==> config.mk <==
export PLATFORM = ihp-sg13g2
export DESIGN_NAME = fdiv_seq
export DESIGN_NICKNAME = d
export VERILOG_FILES = /design/src/rtl/fdiv_seq.sv
export SDC_FILE = /design/constraint.sdc
export NUM_CORES = 1
export LEC_CHECK = 0
export BUFFER_PORTS_ARGS = -buffer_cell sg13g2_buf_2
export CAP_MARGIN = 10
export CORE_MARGIN = 18
export CORE_UTILIZATION = 58
export CTS_BUF_LIST = sg13g2_buf_16
export CTS_CLUSTER_SIZE = 4
export DETAILED_ROUTE_END_ITERATION = 8
export HOLD_SLACK_MARGIN = 0.06
export PLACE_DENSITY = 0.88
export RECOVER_POWER = 50
export SETUP_SLACK_MARGIN = 0.3
export SLEW_MARGIN = 25
export SYNTH_ARGS = -nofsm -noshare
export SYNTH_HDL_FRONTEND = slang
export SYNTH_SLANG_ARGS = --single-unit
==> constraint.sdc <==
create_clock -name clk -period 3.65 [get_ports clk]
set_input_delay 0.1825 -clock clk [delete_from_list [all_inputs] [get_ports clk]]
set_output_delay 0.1825 -clock clk [all_outputs]
set_load 0.05 [all_outputs]
==> src/rtl/fdiv_seq.sv <==
// rtl/fdiv_seq.sv - iterative binary32 divider, radix-2 restoring, fixed 29-cycle latency
// Round-to-nearest-even only; specials are resolved in PRE and carried to RND.
module fdiv_seq (
   input  logic        clk,
   input  logic        reset,
   input  logic        req,
   input  logic [31:0] x,
   input  logic [31:0] y,
   output logic        busy,
   output logic        done,
   output logic [31:0] rslt,
   output logic [4:0]  flag
);

   typedef enum logic [1:0] {S_IDLE, S_PRE, S_DIV, S_RND} state_t;

   state_t      r_state, w_next;
   logic        w_accept;
   logic [31:0] r_x, r_y;
   logic [25:0] r_rem, r_q;
   logic [23:0] r_my;
   logic [9:0]  r_e;
   logic [4:0]  r_cnt;
   logic        r_sign, r_spec;
   logic [31:0] r_sres;
   logic [4:0]  r_sflag;
   logic        r_done;
   logic [31:0] r_rslt;
   logic [4:0]  r_flag;

   function automatic logic [4:0] lzc24(input logic [23:0] v);
      logic [4:0] n;
      logic       found;
      n = 5'd0;
      found = 1'b0;
      for (int i = 23; i >= 0; i--) begin
         if (!found) begin
            if (v[i]) found = 1'b1;
            else      n = n + 5'd1;
         end
      end
      return n;
   endfunction

   // operand decode and normalisation
   logic [7:0]  w_xe, w_ye;
   logic [22:0] w_xf, w_yf;
   logic        w_xzero, w_yzero, w_xsub, w_ysub, w_xinf, w_yinf;
   logic        w_xnan, w_ynan, w_xsnan, w_ysnan;
   logic [4:0]  w_xlz, w_ylz;
   logic [23:0] w_xm, w_ym;
   logic [9:0]  w_xexp, w_yexp, w_e0, w_e1;
   logic        w_xlt;
   logic [25:0] w_rem0;

   assign w_xe    = r_x[30:23];
   assign w_xf    = r_x[22:0];
   assign w_ye    = r_y[30:23];
   assign w_yf    = r_y[22:0];
   assign w_xzero = (w_xe == 8'd0) && (w_xf == 23'd0);
   assign w_yzero = (w_ye == 8'd0) && (w_yf == 23'd0);
   assign w_xsub  = (w_xe == 8'd0) && (w_xf != 23'd0);
   assign w_ysub  = (w_ye == 8'd0) && (w_yf != 23'd0);
   assign w_xinf  = (w_xe == 8'hFF) && (w_xf == 23'd0);
   assign w_yinf  = (w_ye == 8'hFF) && (w_yf == 23'd0);
   assign w_xnan  = (w_xe == 8'hFF) && (w_xf != 23'd0);
   assign w_ynan  = (w_ye == 8'hFF) && (w_yf != 23'd0);
   assign w_xsnan = w_xnan && !w_xf[22];
   assign w_ysnan = w_ynan && !w_yf[22];
   assign w_xlz   = lzc24({1'b0, w_xf});
   assign w_ylz   = lzc24({1'b0, w_yf});
   assign w_xm    = w_xsub ? ({1'b0, w_xf} << w_xlz) : {1'b1, w_xf};
   assign w_ym    = w_ysub ? ({1'b0, w_yf} << w_ylz) : {1'b1, w_yf};
   assign w_xexp  = w_xsub ? (10'd1 - {5'd0, w_xlz}) : {2'd0, w_xe};
   assign w_yexp  = w_ysub ? (10'd1 - {5'd0, w_ylz}) : {2'd0, w_ye};
   assign w_e0    = w_xexp - w_yexp + 10'd127;
   assign w_xlt   = w_xm < w_ym;
   assign w_e1    = w_xlt ? (w_e0 - 10'd1) : w_e0;
   assign w_rem0  = w_xlt ? {1'b0, w_xm, 1'b0} : {2'b0, w_xm};

   logic        w_spec;
   logic [31:0] w_sres;
   logic [4:0]  w_sflag;
   logic        w_sign;
   assign w_sign = r_x[31] ^ r_y[31];

   always_comb begin
      w_spec  = 1'b1;
      w_sres  = 32'd0;
      w_sflag = 5'd0;
      if (w_xnan) begin
         w_sres  = r_x | 32'h0040_0000;
         w_sflag = {w_xsnan | w_ysnan, 4'd0};
      end else if (w_ynan) begin
         w_sres  = r_y | 32'h0040_0000;
         w_sflag = {w_xsnan | w_ysnan, 4'd0};
      end else if ((w_xinf && w_yinf) || (w_xzero && w_yzero)) begin
         w_sres  = 32'hFFC0_0000;
         w_sflag = 5'b10000;
      end else if (w_yzero && !w_xinf) begin
         w_sres  = {w_sign, 8'hFF, 23'd0};
         w_sflag = 5'b01000;
      end else if (w_xinf) begin
         w_sres  = {w_sign, 8'hFF, 23'd0};
      end else if (w_xzero || w_yinf) begin
         w_sres  = {w_sign, 31'd0};
      end else begin
         w_spec  = 1'b0;
      end
   end

   // one restoring step per DIV cycle
   logic [25:0] w_diff;
   logic        w_neg;
   assign w_diff = r_rem - {2'b0, r_my};
   assign w_neg  = w_diff[25];

   // denormalising shift, rounding and flag generation
   logic        w_sub, w_sticky0;
   logic [9:0]  w_sh, w_ee, w_ee2;
   logic [51:0] w_wide;
   logic [25:0] w_qs;
   logic        w_st, w_g, w_rr, w_up, w_nx, w_of, w_tiny, w_uf;
   logic [24:0] w_mr;
   logic [23:0] w_man;
   logic [31:0] w_res;
   logic [4:0]  w_rflag;

   assign w_sticky0 = |r_rem;
   assign w_sub     = r_e[9] || (r_e == 10'd0);
   assign w_sh      = 10'd1 - r_e;
   assign w_wide    = {r_q, 26'd0} >> w_sh;

   always_comb begin
      w_qs = r_q;
      w_st = w_sticky0;
      if (w_sub) begin
         if (w_sh > 10'd26) begin
            w_qs = 26'd0;
            w_st = w_sticky0 | (|r_q);
         end else begin
            w_qs = w_wide[51:26];
            w_st = w_sticky0 | (|w_wide[25:0]);
         end
      end
   end

   assign w_g    = w_qs[1];
   assign w_rr   = w_qs[0] | w_st;
   assign w_up   = w_g & (w_rr | w_qs[2]);
   assign w_nx   = w_g | w_rr;
   assign w_mr   = {1'b0, w_qs[25:2]} + {24'd0, w_up};
   assign w_ee   = w_sub ? 10'd1 : r_e;
   assign w_ee2  = w_mr[24] ? (w_ee + 10'd1) : w_ee;
   assign w_man  = w_mr[24] ? w_mr[24:1] : w_mr[23:0];
   assign w_of   = !w_sub && (w_ee2 >= 10'd255);
   // tiny unless an e=0 quotient of all ones would round up into 2^-126
   assign w_tiny = r_e[9] || ((r_e == 10'd0) && !(&r_q[25:1]));
   assign w_uf   = w_tiny & w_nx;

   always_comb begin
      w_res   = {r_sign, (w_man[23] ? w_ee2[7:0] : 8'd0), w_man[22:0]};
      w_rflag = {3'b000, w_uf, w_nx};
      if (r_spec) begin
         w_res   = r_sres;
         w_rflag = r_sflag;
      end else if (w_of) begin
         w_res   = {r_sign, 8'hFF, 23'd0};
         w_rflag = 5'b00101;
      end
   end

   always_ff @(posedge clk) begin
      if (!reset) r_state <= S_IDLE;
      else        r_state <= w_next;
   end

   always_comb begin
      w_next = r_state;
      case (r_state)
         S_IDLE:  if (req) w_next = S_PRE;
         S_PRE:   w_next = S_DIV;
         S_DIV:   if (r_cnt == 5'd0) w_next = S_RND;
         S_RND:   w_next = S_IDLE;
         default: w_next = S_IDLE;
      endcase
   end

   always_comb begin
      w_accept = (r_state == S_IDLE) && req;
      busy     = (r_state != S_IDLE);
      done     = r_done;
      rslt     = r_rslt;
      flag     = r_flag;
   end

   always_ff @(posedge clk) begin
      if (w_accept) begin
         r_x <= x;
         r_y <= y;
      end
      if (r_state == S_PRE) begin
         r_rem   <= w_rem0;
         r_my    <= w_ym;
         r_e     <= w_e1;
         r_q     <= 26'd0;
         r_cnt   <= 5'd25;
         r_sign  <= w_sign;
         r_spec  <= w_spec;
         r_sres  <= w_sres;
         r_sflag <= w_sflag;
      end else if (r_state == S_DIV) begin
         r_rem <= {(w_neg ? r_rem[24:0] : w_diff[24:0]), 1'b0};
         r_q   <= {r_q[24:0], ~w_neg};
         r_cnt <= r_cnt - 5'd1;
      end
   end

   always_ff @(posedge clk) begin
      if (!reset) begin
         r_done <= 1'b0;
         r_rslt <= 32'd0;
         r_flag <= 5'd0;
      end else begin
         r_done <= (r_state == S_RND);
         if (r_state == S_RND) begin
            r_rslt <= w_res;
            r_flag <= w_rflag;
         end
      end
   end

endmodule
==> results of run 1 <==
## per-layer routing
layer,vias up,track usage [%],wire length [um]
Metal3,3898,22.59,45060
Metal1,11610,-,-
Metal4,455,6.277,31560
Metal2,12560,41.71,50750
Metal5,-,0.09160,2584
## worst max-delay path: cells and delay by family (launching register included)
family,cells,cell delay [ps]
AO/OA/AOI/OAI,8,1170
multiplexers,2,360
flip-flops,1,200
buffers and inverters,11,1110
AND/OR/NAND/NOR,8,1180
## power breakdown
group	switching (mW)	internal [mW]	total, mW
registers	0.525	3.96	4.49
clock network	1.10	2.58	3.69
logic	3.94	2.74	6.68
## synth_stat cells (all sizes together), types with 88 or more instances
library cell	number
a21o	88
a21oi	241
a22oi	139
buf	423
dfrbpq	223
inv	106
mux2	145
nand2	311
nand3	115
nor2	216
nor3	88
o21ai	259
## area by class of cell
cell class / count / area, um2
Inverter: 106 / 596.9
Tie cell: 223 / 1618
Clock buffer: 65 / 2948
Sequential cell: 223 / 10950
Fill cell: 2638 / 19340
Timing Repair Buffer: 822 / 7270
Clock inverter: 7 / 38.10
Multi-Input combinational cell: 2171 / 23620
## placed cells by master (no fill, tap or decap), types with 139 or more instances in the layout
cell type,count
a21oi_1,200
a22oi_1,139
buf_1,579
buf_2,170
dfrbpq_1,211
mux2_1,139
nand2_1,296
nor2_1,194
o21ai_1,259
tiehi,223
## state kept, by name, indices dropped and copies added (netlist names)
| signal | count |
|---|---|
| r_q | 26 |
| r_e | 10 |
| r_sflag | 2 |
| flag | 5 |
| r_spec | 1 |
| r_y | 32 |
| r_sres | 25 |
| r_my | 23 |
| r_rem | 26 |
| r_cnt | 5 |
| r_state | 2 |
| done | 1 |
| rslt | 32 |
| r_x | 32 |
| r_sign | 1 |
## metrics by stage
step	setup slack, ps	TNS [ps]
6_report	-529.6	-26010
5_1_grt	-657.1	-33780
4_1_cts	32.23	0
3_5_place_dp	-263.0	-8333
3_3_place_gp	-120.6	-1668
2_1_floorplan	119.0	0
## cells by family after synthesis
kind of cell	count (synthesis)
DFF	223
and+or+nand+nor	1113
buffers and inverters	529
other	1
xor gates and xnor gates	80
muxes	171
AOI/OAI and AO/OA	807
## how the worst min path moves through the flow
stage	endpoint	slack [ps]	depth (start not counted)	start
floorplan	r_sres[0]$_DFFE_PP_	260	2	r_sres[0]$_DFFE_PP_
global placement	r_sign$_DFFE_PP_	280	2	r_sign$_DFFE_PP_
detailed placement	r_sres[31]$_DFFE_PP_	290	2	r_sres[31]$_DFFE_PP_
CTS	r_y[5]$_DFFE_PP_	60	2	y[5]
global route	r_y[14]$_DFFE_PP_	60	2	y[14]
finish	r_y[24]$_DFFE_PP_	100	2	y[24]
## repair_timing
action / in CTS / in global routing
hold buffers: 18 / 0
setup buffers: 169 / 124
pin swaps: 116 / 148
resized for setup: 110 / 150
hold endpoints to repair: 18 / 0
setup endpoints to repair: 71 / 71
==> metrics, run 1 <==
outcome=finished with violations; failing checks=negative setup slack; Synth area leaders=dfrbpq_1 (28%), mux2_1 (6.7%), o21ai_1 (6.1%), nand2_1 (5.7%), a21oi_1 (5.4%); P_leak=1632 nW; Die Y-Extent=294.6 um; worst min-delay path class=in -> reg; vias per inst=7.885; xor and xnor area share after synthesis=2.994%; area leader, netlist=dfrbpq_1; share of cells above drive strength 1=12.61%; final critical-path required period=4180 ps; pin count of the biggest net entering global routing=9; Required @ worst endpoint=3800 ps; H-tree depth=3; Peak supply drop=6152 uV; Placed Cells=3234; synthesized instance count=2924; io pins=106; P per Cell Area=315.7 nW/um2; HPWL after detailed placement=80390 um; fin nets=3679; Chip Width=294.6 um; overall power=14.85 mW; Non-Filler Cell Area, Final=47040 um2; Finished Layout Cells=3617; Initial Utilization=58.43%; Num Clock Sinks=223; Main synth FF type=dfrbpq_1; final wirelength=130000 um; max-cap violations=0; Max stage delay on crit path=220 ps; Total GRT Usage=17.01%; ANT cells=0; die area=86780 um2; Yosys reg bits=223; # DRC=0; Well Taps=0; Max Slew Vio Count=0; Setup WS post-layout=-529.6 ps; CTS root buf=buf_16; post-synthesis simple-gate area fraction=25.54%; Area after DPL=40320 um2; Compound-Gate Fraction of Synth Area=21.59%; worst setup path end=r_rem[1]$_DFFE_PP_; Iteration-0 DRC Markers=4498; Antenna Violating Nets Remaining=0; initial antenna violation count=0; Yosys top cell area share=28.17%; post-synthesis area per instance=13.26 um2; CTS buffer count=65; CP Max Fanout=7; Clock Skew=12.76 ps; transition time of the tightest slew-check pin=530.3 ps; Pre-Repair DR Iteration Count=6; crit path kind=reg -> reg; max-fanout violation count=0; r2r startpoint=r_y[19]$_DFFE_PP_; Fin Hold WS=95.96 ps; relative slew slack=78.85%; CP Launch Type=flip-flop; Synth warnings=1; reg2reg path depth=29; Layout area overhead=21.28%; worst endpoint data arrival time=4330 ps; Final Util=70.86%; Netlist cell types=41; Std-Cell Rows=68; Synth Cell Area=38780 um2; Critical Path Most Common Cell=buf_1; r2r endpoint=r_rem[1]$_DFFE_PP_; mux cell area share after synthesis=9.344%; drt wl/cell=35.93 um; CTS Buffer Depth=3; Setup-failing EPs final=69; Core ar.=66380 um2; vias in the first global route=24.10k; detailed-route via count=28.52k; final hold violation count=0; fin crit share=114.5%; main combinational cell family by area after synthesis=simple AND/OR/NAND/NOR gates; Critical Path Sink Type=flip-flop; port bufs=105; worst reg-to-reg setup slack=-530 ps; CTS tree=built; worst-path cell with the longest stage delay=a221oi_1; Final Wtd Congestion=0.7155; Peak Freq=239.3 MHz; sequential share of the synthesized area=28.17%; RSZ-0062 raised after global routing=true; first-pass GRT wire length=174500 um; global route overflow=0; crit path from=r_y[19]$_DFFE_PP_; latest clock arrival within the worst-skew pair=290 ps; Reg clk slew, reported paths=30 ps
Power figures use the tool's default switching activity.
==> run 2, diff against run 1 <==
- PLACE_DENSITY: 0.88 -> 0.82
==> run 2 against run 1 <==
- the run still ends with negative setup slack unresolved
- register-to-register slack gained 140 ps
- power down 0.24%
- combinational power is essentially flat
- sequential power about the same
- clock skew decreased by 0.52 ps
- critical endpoint is now r_e[7]$_DFFE_PP_
- utilization up 2.0 points
- worst hold slack improved by 5.3 ps
- clock-buffer cell count is the same
- worst setup slack better by 140 ps
==> metrics, run 2 (synthesized netlist as in run 1, its figures left out) <==
outcome=finished with violations; failing checks=negative setup slack; HPWL after detailed placement=79630 um; global route overflow=0; latest clock arrival within the worst-skew pair=290 ps; max-cap violations=0; crit path from=r_y[21]$_DFFE_PP_; final hold violation count=0; Finished Layout Cells=3740; Die Y-Extent=294.6 um; sequential cell area=10940 um2; setup TNS=-16440 ps; CTS tree=built; final wirelength=122300 um; commonest non-fill, non-tap cell in the layout=buf_1; die area=86780 um2; Total GRT Usage=16.34%; Area after DPL=40470 um2; r2r startpoint=r_y[21]$_DFFE_PP_; Chip Width=294.6 um; # DRC=0; Setup WS post-layout=-386.9 ps; P_leak=1538 nW; port bufs=105; internal power=9.422 mW; Fin Hold WS=101.3 ps; CP Max Fanout=6; Clock power frac=24.5%; relative slew slack=80.35%; crit path kind=reg -> reg; drt wl/cell=32.71 um; transition time of the tightest slew-check pin=492.7 ps; Reg clk slew, reported paths=20 ps; detailed-route via count=27.58k; fin nets=3802; Core ar.=66380 um2; multi-input logic area=23570 um2; worst min-delay path class=in -> reg; Placed Cells=3243; CTS root buf=buf_16; Psw=5.391 mW; pre-CTS setup slack=-230.2 ps; Metal3 routed WL=45350 um; Clock Skew=12.24 ps; fin crit share=110.6%; leading cell types in the layout, fill and taps excluded=buf_1 (640), nand2_1 (292), o21ai_1 (259), tiehi (223), dfrbpq_1 (214); Metal2 Wirelength=50860 um; Max Slew Vio Count=0; vias per inst=7.373; worst reg-to-reg setup slack=-390 ps; CTS Buffer Depth=3; overall power=14.81 mW; Flop pwr share=30.1%; Peak supply drop=6840 uV; Std-Cell Rows=68; Pre-Repair DR Iteration Count=6; Num Clock Sinks=223; Layout area overhead=24.70%; worst-path cell with the longest stage delay=or4_1; H-tree depth=3; pin count of the biggest net entering global routing=9; P per Cell Area=306.3 nW/um2; Non-Filler Cell Area, Final=48360 um2; hold_sp=y[6]; Required @ worst endpoint=3740 ps; final critical-path required period=4037 ps; Critical Path Sink Type=flip-flop; Setup-failing EPs final=68; first-pass GRT wire length=168600 um; CP Launch Type=flip-flop; Well Taps=0; initial antenna violation count=0; RSZ-0062 raised after global routing=true; Switching Share=36.39%; Antenna Violating Nets Remaining=0; crit-path cells=buf_4 > nor3_2 > nand2_2 > o21ai_1 > mux2_1 > buf_2 > or4_1 > buf_8 > o21ai_1 > o21ai_1 > buf_1 > nand2b_2 > buf_1 > buf_1 > a21oi_1 > o21ai_1 > and2_1 > xnor2_1 > xor2_1 > or4_1 > or2_1 > a21oi_2 > or4_1 > nand4_1; routed wl Metal4=24730 um; Final Wtd Congestion=0.7063; ANT cells=0; Max stage delay on crit path=250 ps; max-fanout violation count=0; CTS buffer count=65; Iteration-0 DRC Markers=3832; Critical Path Most Common Cell=o21ai_1; Fill cells=2758; Initial Utilization=58.43%; worst endpoint data arrival time=4130 ps; combinational power share=45.3%; io pins=106; Peak Freq=247.7 MHz; Final Util=72.86%; vias in the first global route=24.08k; share of cells above drive strength 1=12.97%; Top Layer Used=Metal5
run 2: routing by layer:
metal	vias up	global-route usage, %
Metal1	11880	-
Metal2	12280	40.04
Metal3	3156	22.70
Metal4	265	4.905
Metal5	-	0
run 2: final cells by class:
type	instances	share of cell area, %
Multi-Input combinational cell	2171	48.74
Sequential cell	223	22.62
Timing Repair Buffer	945	17.87
Clock buffer	65	6.096
Tie cell	223	3.346
Inverter	106	1.249
Clock inverter	7	0.07878
run 2: power by group through the flow:
| stage | registers (mW) | clock network [mW] | logic, mW |
|---|---|---|---|
| floorplan | 4.05 | 0 | 4.47 |
| global placement | 4.42 | 0 | 5.10 |
| detailed placement | 4.45 | 0 | 5.26 |
| CTS | 4.43 | 3.59 | 5.76 |
| global route | 4.52 | 3.73 | 7.03 |
| finish | 4.47 | 3.63 | 6.71 |
run 2: final timing paths:
check                         end  cells after the start
max              r_e[7]$_DFFE_PP_                     24
min              r_y[6]$_DFFE_PP_                      2
max reg2reg      r_e[7]$_DFFE_PP_                     24
min reg2reg  r_sres[31]$_DFFE_PP_                      2
run 2: what timing repair did:
action / CTS / global route
setup endpoints to repair: 69 / 71
setup buffers: 258 / 123
pin swaps: 143 / 183
endpoints found under the hold margin: 40 / 4
resized for setup: 130 / 159
hold buffers: 40 / 4
run 2: worst max-delay path: cells and delay by family (launching register included):
family / cells / cell delay [ps]
AOI/OAI and AO/OA: 6 / 890
xor gates and xnor gates: 2 / 380
buffers and inverters: 6 / 680
DFF: 1 / 190
muxes: 1 / 240
and+or+nand+nor: 9 / 1470
